==> config.mk <==
export PLATFORM = ihp-sg13g2
export DESIGN_NAME = cfd_cfg_receiver
export DESIGN_NICKNAME = d
export VERILOG_FILES = /design/src/rtl/cfd_cfg_receiver.sv
export SDC_FILE = /design/constraint.sdc
export NUM_CORES = 1
export LEC_CHECK = 0
export BUFFER_PORTS_ARGS = -buffer_cell sg13g2_buf_2
export CORE_ASPECT_RATIO = 0.6
export CORE_MARGIN = 20
export CORE_UTILIZATION = 30
export CTS_CLUSTER_DIAMETER = 60
export DETAILED_ROUTE_END_ITERATION = 8
export GPL_TIMING_DRIVEN = 1
export MAX_ROUTING_LAYER = Metal4
export PLACE_DENSITY = 0.58
export SYNTH_ARGS = -nofsm -noshare
export SYNTH_HDL_FRONTEND = slang
export SYNTH_SLANG_ARGS = --single-unit
==> constraint.sdc <==
create_clock -name CLK -period 5.04 [get_ports CLK]
set_clock_uncertainty 0.05 [all_clocks]
set_input_delay 1.26 -clock CLK [delete_from_list [all_inputs] [get_ports CLK]]
set_output_delay 1.26 -clock CLK [all_outputs]
set_load 0.02 [all_outputs]
==> src/rtl/cfd_cfg_receiver.sv <==
// Configuration receiver for the 16-channel CFD front end: parallel or
// serial commands committed on STB, per-channel DAC codes and enables, serial readback.
module cfd_cfg_receiver #(
    parameter int CHANNELS = 16,
    parameter int ADDRBITS = 4,
    parameter int DATABITS = 6,
    parameter int MODEBITS = 4,
    parameter int DAC_RST  = 32
) (
    input  logic                         CLK,
    input  logic                         RST,
    input  logic [ADDRBITS-1:0]          ADDR,
    input  logic [DATABITS-1:0]          DATA,
    input  logic [MODEBITS-1:0]          MODE,
    input  logic                         STB,
    input  logic                         SI,
    input  logic                         SI_CLK,
    input  logic                         SO_CLK,
    output logic                         SO,
    output logic [CHANNELS*DATABITS-1:0] DAC,
    output logic [CHANNELS-1:0]          EN,
    output logic                         DONE,
    output logic                         ERR
);

    localparam int FLEN  = MODEBITS + ADDRBITS + DATABITS;
    localparam int RBLEN = ADDRBITS + DATABITS + 1;
    localparam int CW    = $clog2(FLEN + 2);

    localparam logic [MODEBITS-1:0] M_NOP   = MODEBITS'(0);
    localparam logic [MODEBITS-1:0] M_WR    = MODEBITS'(1);
    localparam logic [MODEBITS-1:0] M_BCAST = MODEBITS'(2);
    localparam logic [MODEBITS-1:0] M_EN    = MODEBITS'(3);
    localparam logic [MODEBITS-1:0] M_RB    = MODEBITS'(4);
    localparam logic [MODEBITS-1:0] M_SRST  = MODEBITS'(15);

    localparam logic [CW-1:0] CNT_FULL = CW'(FLEN);
    localparam logic [CW-1:0] CNT_SAT  = CW'(FLEN + 1);

    logic [2:0] stb_q;
    logic [2:0] sic_q;
    logic [2:0] soc_q;
    logic [1:0] si_q;

    logic stb_rise;
    logic sic_rise;
    logic so_rise;

    logic [FLEN-1:0]     shreg;
    logic [CW-1:0]       cnt;
    logic [RBLEN-1:0]    rb;
    logic [DATABITS-1:0] dac_r [CHANNELS];
    logic [CHANNELS-1:0] en_r;
    logic                done_r;
    logic                err_r;

    logic                cmd_go;
    logic                cnt_err;
    logic [MODEBITS-1:0] cmd_mode;
    logic [ADDRBITS-1:0] cmd_addr;
    logic [DATABITS-1:0] cmd_data;
    logic                addr_ok;
    logic [DATABITS-1:0] dac_sel;
    logic                en_sel;

    // Synchronizers are deliberately left untouched by soft reset so a
    // still-high STB cannot be mistaken for a fresh rising edge.
    always_ff @(posedge CLK or posedge RST) begin
        if (RST) begin
            stb_q <= '0;
            sic_q <= '0;
            soc_q <= '0;
            si_q  <= '0;
        end else begin
            stb_q <= {stb_q[1:0], STB};
            sic_q <= {sic_q[1:0], SI_CLK};
            soc_q <= {soc_q[1:0], SO_CLK};
            si_q  <= {si_q[0], SI};
        end
    end

    assign stb_rise = stb_q[1] & ~stb_q[2];
    assign sic_rise = sic_q[1] & ~sic_q[2];
    assign so_rise  = soc_q[1] & ~soc_q[2];

    always_comb begin
        cmd_go   = 1'b0;
        cnt_err  = 1'b0;
        cmd_mode = MODE;
        cmd_addr = ADDR;
        cmd_data = DATA;
        if (stb_rise) begin
            if (cnt == '0) begin
                cmd_go = 1'b1;
            end else if (cnt == CNT_FULL) begin
                cmd_go   = 1'b1;
                cmd_mode = shreg[FLEN-1 -: MODEBITS];
                cmd_addr = shreg[DATABITS +: ADDRBITS];
                cmd_data = shreg[DATABITS-1:0];
            end else begin
                cnt_err = 1'b1;
            end
        end
    end

    always_comb begin
        addr_ok = int'(cmd_addr) < CHANNELS;
        dac_sel = '0;
        en_sel  = 1'b0;
        if (addr_ok) begin
            dac_sel = dac_r[cmd_addr];
            en_sel  = en_r[cmd_addr];
        end
    end

    always_ff @(posedge CLK or posedge RST) begin
        if (RST) begin
            shreg  <= '0;
            cnt    <= '0;
            rb     <= '0;
            en_r   <= '0;
            done_r <= 1'b0;
            err_r  <= 1'b0;
            for (int i = 0; i < CHANNELS; i++) dac_r[i] <= DATABITS'(DAC_RST);
        end else begin
            done_r <= 1'b0;

            // A commit owns the frame; a coincident serial shift is dropped.
            if (stb_rise) begin
                cnt <= '0;
            end else if (sic_rise) begin
                shreg <= {shreg[FLEN-2:0], si_q[1]};
                if (cnt != CNT_SAT) cnt <= cnt + 1'b1;
            end

            if (so_rise) rb <= {rb[RBLEN-2:0], 1'b0};

            if (cnt_err) err_r <= 1'b1;

            if (cmd_go) begin
                case (cmd_mode)
                    M_NOP: begin
                        done_r <= 1'b1;
                    end
                    M_WR: begin
                        if (addr_ok) dac_r[cmd_addr] <= cmd_data;
                        done_r <= 1'b1;
                    end
                    M_BCAST: begin
                        for (int i = 0; i < CHANNELS; i++) dac_r[i] <= cmd_data;
                        done_r <= 1'b1;
                    end
                    M_EN: begin
                        if (addr_ok) en_r[cmd_addr] <= cmd_data[0];
                        done_r <= 1'b1;
                    end
                    M_RB: begin
                        rb     <= {cmd_addr, dac_sel, en_sel};
                        done_r <= 1'b1;
                    end
                    M_SRST: begin
                        shreg  <= '0;
                        cnt    <= '0;
                        rb     <= '0;
                        en_r   <= '0;
                        err_r  <= 1'b0;
                        done_r <= 1'b1;
                        for (int i = 0; i < CHANNELS; i++) dac_r[i] <= DATABITS'(DAC_RST);
                    end
                    default: begin
                        err_r <= 1'b1;
                    end
                endcase
            end
        end
    end

    for (genvar g = 0; g < CHANNELS; g++) begin : g_dac
        assign DAC[g*DATABITS +: DATABITS] = dac_r[g];
    end

    assign SO   = rb[RBLEN-1];
    assign EN   = en_r;
    assign DONE = done_r;
    assign ERR  = err_r;

endmodule

==> impl_metrics.py, run 1 <==
metrics = {
    "run_status": {
        "run_status": "finished with violations",
        "failing_checks": "max-fanout violations",
    },
    "floorplan": {
        "start_util": 0.307,
        "num_tap_cells": 0,
        "placeableCoreArea_um2": 47000,
        "fp.dieH_um": 210,
        "placementRows": 44,
        "boundaryPins": 135,
        "design.die.area_um2": 67900,
        "die_width_um": 323,
    },
    "clock_tree": {
        "cts_root_buf": "buf_16",
        "h-tree-depth": 5,
        "ctsResizeCount": 0,
        "hold_buf_count_cts": 0,
        "clk_pin_slew_worst_paths_ps": 20,
        "postCtsSetupBuffers": 0,
        "clock_latency_ps": 290,
        "clock_path_buffers": 3,
        "cts_tree": "built",
        "cts_made_buffers": 49,
        "numClockSinks": 154,
    },
    "timing": {
        "report.final.setup_viol": 0,
        "fanout_violations": 1,
        "tightest_slew_ps": 784,
        "layout_worst_path_cycle_share": 0.629,
        "slew_headroom": 0.687,
        "setup_total_negative_slack_ps": 0,
        "finalHoldViolations": 0,
        "final.min_clock_period_ps": 3170,
        "clock.fmax_mhz": 315,
        "hold_ws_ps": 141,
        "maxSlewViolCount": 0,
        "grt_setup_unrepaired": "no",
    },
    "routing": {
        "finalWirelength_mm": 39.6,
        "routed-via-count": 6995,
        "via_per_inst": 6.66,
        "detailedRoute.firstIterationViolations": 504,
        "drtPass1Iterations": 5,
        "post-route-drc-count": 0,
        "routed_wire_length_per_instance_um": 37.7,
        "ant_nets": 0,
    },
    "logic_synthesis": {
        "postSynthRegisterBits": 154,
        "synth.largest_area_cell": "dfrbpq_1",
        "syn-instance-count": 855,
        "syn_avg_cell_area_um2": 16.9,
        "fraction_of_the_yosys_area_taken_by_sequential_cells": 0.522,
        "yosysTopAreaCellShare": 0.522,
        "synth.distinct_cells": 35,
        "synth.cell_area_um2": 14500,
        "yosys-top-cells-area": "dfrbpq_1 (52%), o21ai_1 (9.1%), nand2_1 (6.5%), a21oi_1 (4.5%), a22oi_1 (4.2%)",
        "synthFlopType": "dfrbpq_1",
        "yosys.cell_count.top_type": "dfrbpq_1",
        "yosys_warnings": 1,
        "synth.top_cells.by_count": "dfrbpq_1 (154), o21ai_1 (145), nand2_1 (129), a21oi_1 (72), a22oi_1 (56)",
        "postSynthNetCount": 875,
    },
    "global_route": {
        "track_usage": 0.105,
        "globalRoute.totalOverflow": 0,
        "global_route_wire_length_before_repair_mm": 57.7,
        "grt_start_max_net_pins": 17,
        "grt_pass1_vias": 7300,
        "grt_antenna_before_repair": 0,
    },
    "power_and_ir_drop": {
        "irDropWorstVdd_mv": 3.94,
        "power_density_over_cell_area_nw_per_um2": 241,
        "total_leakage_power_nw": 1960,
    },
    "critical_path": {
        "critPathKind": "in2reg",
        "worstSetupEndpointType": "flop",
        "start_kind": "primary input",
        "crit_fanout": 8,
        "worst-endpoint-required_ps": 5160,
        "arrival_ps": 3290,
    },
    "job": {
        "max_cap_violations": 0,
    },
    "finish": {
        "fin_area_um2": 17600,
        "final_layout_size_suffix_gt1_frac": 0.210,
        "antenna_cells_inserted": 0,
        "number_of_nets_in_the_final_layout": 1066,
        "area_delta_synth_final_pct": 21.8,
    },
    "placed_design": {
        "port-buffer-count": 134,
        "cell_area_after_placement_um2": 15400,
        "half_perimeter_wire_length_after_detailed_placement_mm": 31.3,
        "finalWeightedCongestion": 0.657,
    },
    "worst_hold_path": {
        "timing.hold.worst.class": "reg2reg",
    },
}
## final cells by class
type	instances	area, µm²
clock buffer	49	2220
clock inverter	6	32.7
fill	2944	29400
inverter	34	185
multi-input combinational	585	5770
sequential	154	7540
timing repair buffer	222	1850
## worst paths after layout
check,start,endpoint,slack (ps),cells after the start
hold / removal,stb_q[0]$_DFF_PP0_,stb_q[1]$_DFF_PP0_,140,0
hold reg to reg,stb_q[0]$_DFF_PP0_,stb_q[1]$_DFF_PP0_,140,0
max in group asynchronous,RST,DAC[31]$_DFFE_PP0P_,2520,7
min in group asynchronous,RST,sic_q[0]$_DFF_PP0_,1260,2
setup / recovery,MODE[2],DAC[71]$_DFFE_PP1P_,1870,8
setup reg to reg,cnt[2]$_DFF_PP0_,DAC[71]$_DFFE_PP1P_,2330,8
## worst max-delay path, stage by stage
cell and delay, ps:
buf_2 80, nor2_1 150, a21oi_1 100, a221oi_1 660, buf_1 300, buf_1 280
o21ai_1 270, mux2_1 180
## per-layer routing
metal | track usage | routed length, µm
Metal3 | 0.142 | 20400
Metal5 | - | 0
Metal4 | 0.000187 | 952
Metal2 | 0.162 | 18300
## registers in the layout (all words and copies together) (netlist names)
| signal | cells |
|---|---|
| cnt | 4 |
| DAC | 96 |
| sic_q | 3 |
| shreg | 14 |
| ERR | 1 |
| soc_q | 3 |
| si_q | 2 |
| EN | 16 |
| DONE | 1 |
| stb_q | 3 |
| rb | 11 |
## metrics by stage
step / util / total power, W / worst slack (ps) / cells
2_1_floorplan: - / 0.00216 / 899 / 855
3_5_place_dp: 0.327 / 0.00232 / 1650 / 995
4_1_cts: 0.374 / 0.00424 / 1970 / 1050
3_3_place_gp: 0.327 / 0.00232 / 1710 / 995
6_report: 0.374 / 0.00424 / 1870 / 1050
5_1_grt: 0.374 / 0.00435 / 1790 / 1050
## layout by cell type, fill, tap and decap left out, types with 3 or more instances in the layout
| cell | synthesis | final |
|---|---|---|
| a22oi_1 | 56 | 56 |
| a21oi_2 | 14 | 14 |
| o21ai_1 | 145 | 145 |
| nand2_1 | 129 | 129 |
| nand2_2 | 5 | 5 |
| nand4_1 | 9 | 9 |
| nand3_1 | 30 | 30 |
| buf_2 | 35 | 134 |
| nor2b_1 | 10 | 10 |
| dfrbpq_1 | 154 | 154 |
| or3_1 | 3 | 3 |
| buf_16 | 2 | 49 |
| nor4_2 | 6 | 6 |
| mux2_1 | 33 | 33 |
| nor2_1 | 24 | 24 |
| inv_1 | 34 | 40 |
| nand2b_1 | 3 | 3 |
| buf_1 | 20 | 88 |
| mux2_2 | 7 | 7 |
| a21o_1 | 5 | 5 |
| and2_1 | 13 | 13 |
| nor3_1 | 6 | 6 |
| a21oi_1 | 72 | 72 |
## logic make-up after synthesis
family,count (synthesis),synth area share
flip-flops,154,0.522
multiplexers,40,0.0511
AND/OR/NAND/NOR,250,0.148
buffers and inverters,116,0.0787
AO/OA/AOI/OAI,293,0.198
XOR/XNOR,2,0.00201
## power by group
part | switching, W | internal [W]
clock | 0.000513 | 0.00141
sequential | 0.0000811 | 0.00185
combinational | 0.000239 | 0.000139
Power figures use the tool's default switching activity.
==> run 2, diff against run 1 <==
clock period = 3 ns   (was 5.04 ns; I/O delays follow)
==> run 2 against run 1 <==
- the run still ends with max-fanout violations unresolved
- critical path type is now reg2reg
- critical endpoint is now rb[6]$_DFF_PP0_
- core utilization hardly changed
- first-iteration DRC count decreased by 26%
- largest power group unchanged
- hold slack lost 0.89 ps
- global-route usage grew 0.16 points
- sequential share of layout area about the same
==> impl_metrics.py, run 2 (synthesis results as in run 1) <==
metrics = {
    "routing": {
        "ant_nets": 0,
        "finalWirelength_mm": 40.2,
        "drtPass1Iterations": 5,
        "routed_wire_length_per_instance_um": 38.3,
        "wl_metal2_mm": 18.6,
        "post-route-drc-count": 0,
        "detailedRoute.firstIterationViolations": 374,
        "via_per_inst": 6.65,
        "routed-wl-metal4_um": 675,
        "routed-via-count": 6982,
        "metal3RoutedLength_mm": 21.0,
    },
    "floorplan": {
        "design.die.area_um2": 67900,
        "placeableCoreArea_um2": 47000,
        "boundaryPins": 135,
        "fp.dieH_um": 210,
        "num_tap_cells": 0,
        "placementRows": 44,
        "start_util": 0.307,
        "die_width_um": 323,
    },
    "power_and_ir_drop": {
        "power_w": 0.00710,
        "irDropWorstVdd_mv": 10.2,
        "power_density_over_cell_area_nw_per_um2": 403,
        "total_leakage_power_nw": 1960,
    },
    "timing": {
        "clock.fmax_mhz": 422,
        "slew_headroom": 0.765,
        "fanout_violations": 1,
        "grt_setup_unrepaired": "no",
        "setup_total_negative_slack_ps": 0,
        "layout_worst_path_cycle_share": 0.790,
        "finalHoldViolations": 0,
        "maxSlewViolCount": 0,
        "final.min_clock_period_ps": 2370,
        "fin_ws_ps": 631,
        "tightest_slew_ps": 589,
        "report.final.setup_viol": 0,
    },
    "finish": {
        "largest_register_ffs": 96,
        "register_area_um2": 7540,
        "most-common-layout-cells": "dfrbpq_1 (154), o21ai_1 (145), buf_2 (139), nand2_1 (129), buf_1 (83)",
        "number_of_nets_in_the_final_layout": 1066,
        "layout.core_utilization": 0.375,
        "final_common_cell": "dfrbpq_1",
        "antenna_cells_inserted": 0,
        "final_layout_size_suffix_gt1_frac": 0.216,
        "fillCellCount": 2963,
        "multi_input_comb_area_um2": 5770,
        "fin_area_um2": 17600,
        "area_delta_synth_final_pct": 21.9,
    },
    "clock_tree": {
        "numClockSinks": 154,
        "ctsResizeCount": 0,
        "cts_made_buffers": 49,
        "clock_latency_ps": 290,
        "clock_path_buffers": 3,
        "cts_root_buf": "buf_16",
        "hold_buf_count_cts": 0,
        "h-tree-depth": 5,
        "clk_pin_slew_worst_paths_ps": 20,
        "postCtsSetupBuffers": 0,
        "cts_tree": "built",
    },
    "critical_path": {
        "arrival_ps": 2480,
        "worstSetupEndpointType": "flop",
        "timing.critical_path.slowest_stage_cell": "or3_1",
        "reg2regPathDepth": 10,
        "worst_reg_to_reg_setup_slack_ps": 630,
        "worst-path-buf-inv": 3,
        "critPathKind": "reg2reg",
        "most_frequent_cell_on_the_critical_path": "buf_1",
        "crit_fanout": 8,
        "timing.critical_path.slowest_cell_delay_ps": 290,
        "rr_startpoint": "cnt[2]$_DFF_PP0_",
        "worst-endpoint-required_ps": 3110,
        "critical_path.cell_chain": "nand3_1, or3_1, buf_1, mux2_2, buf_1, buf_1, a22oi_1, a21oi_1, nor4_2, a21oi_1",
        "rr_endpoint": "rb[6]$_DFF_PP0_",
        "start_kind": "flop",
        "worst_path_top_cell_family_by_delay": "simple AND/OR/NAND/NOR gates",
    },
    "global_route": {
        "global_route_wire_length_before_repair_mm": 58.7,
        "grt_antenna_before_repair": 0,
        "grt_start_max_net_pins": 17,
        "grt_pass1_vias": 7438,
        "track_usage": 0.106,
        "globalRoute.totalOverflow": 0,
    },
    "worst_hold_path": {
        "timing.hold.worst.class": "reg2reg",
        "min_path_cells": 0,
        "worstHoldEndpoint": "sic_q[1]$_DFF_PP0_",
        "hold_crit_start": "sic_q[0]$_DFF_PP0_",
    },
    "job": {
        "max_cap_violations": 0,
    },
    "placed_design": {
        "port-buffer-count": 134,
        "dp_worst_setup_slack_ps": 469,
        "cell_area_after_placement_um2": 15400,
        "finalWeightedCongestion": 0.635,
        "half_perimeter_wire_length_after_detailed_placement_mm": 32.1,
    },
    "run_status": {
        "failing_checks": "max-fanout violations",
        "run_status": "finished with violations",
    },
}
-- run 2: worst max-delay path by stage --
stage	start	endpoint	slack (ps)	depth (start not counted)
floorplan	RST	DAC[0]$_DFFE_PP0P_	650	1
global placement	ADDR[0]	rb[6]$_DFF_PP0_	500	9
detailed placement	MODE[2]	DAC[63]$_DFFE_PP0P_	470	8
CTS	cnt[2]$_DFF_PP0_	rb[6]$_DFF_PP0_	660	10
global route	cnt[2]$_DFF_PP0_	DAC[57]$_DFFE_PP0P_	470	8
finish	cnt[2]$_DFF_PP0_	rb[6]$_DFF_PP0_	630	10
-- run 2: through the flow --
step                      hold slack, ps  std cells
after detailed placement             134        995
final                                140       1050
after floorplan                      134        855
after global routing                 147       1050
after global placement               136        995
after CTS                            140       1050
-- run 2: metal layers --
layer   part of all wire  vias to the layer above  global-route usage
Metal5                 0                        -                   -
Metal1                 -                     3496                   -
Metal3              0.52                      136               0.148
Metal4             0.017                        0                   0
Metal2              0.46                     3350               0.161
-- run 2: cell type report --
| class | count | area share |
|---|---|---|
| flip-flops and latches | 154 | 0.428 |
| clock inverters | 6 | 0.00185 |
| multi-input cells | 585 | 0.327 |
| inverters | 34 | 0.0106 |
| clock buffers | 49 | 0.126 |
| repair buffers | 222 | 0.106 |
-- run 2: report_power, final --
part	total, W	internal (W)	switching (W)
sequential	0.00325	0.00311	0.000137
combinational	0.000643	0.000233	0.000410
clock	0.00321	0.00237	0.000845
total	0.00710	0.00571	0.00139
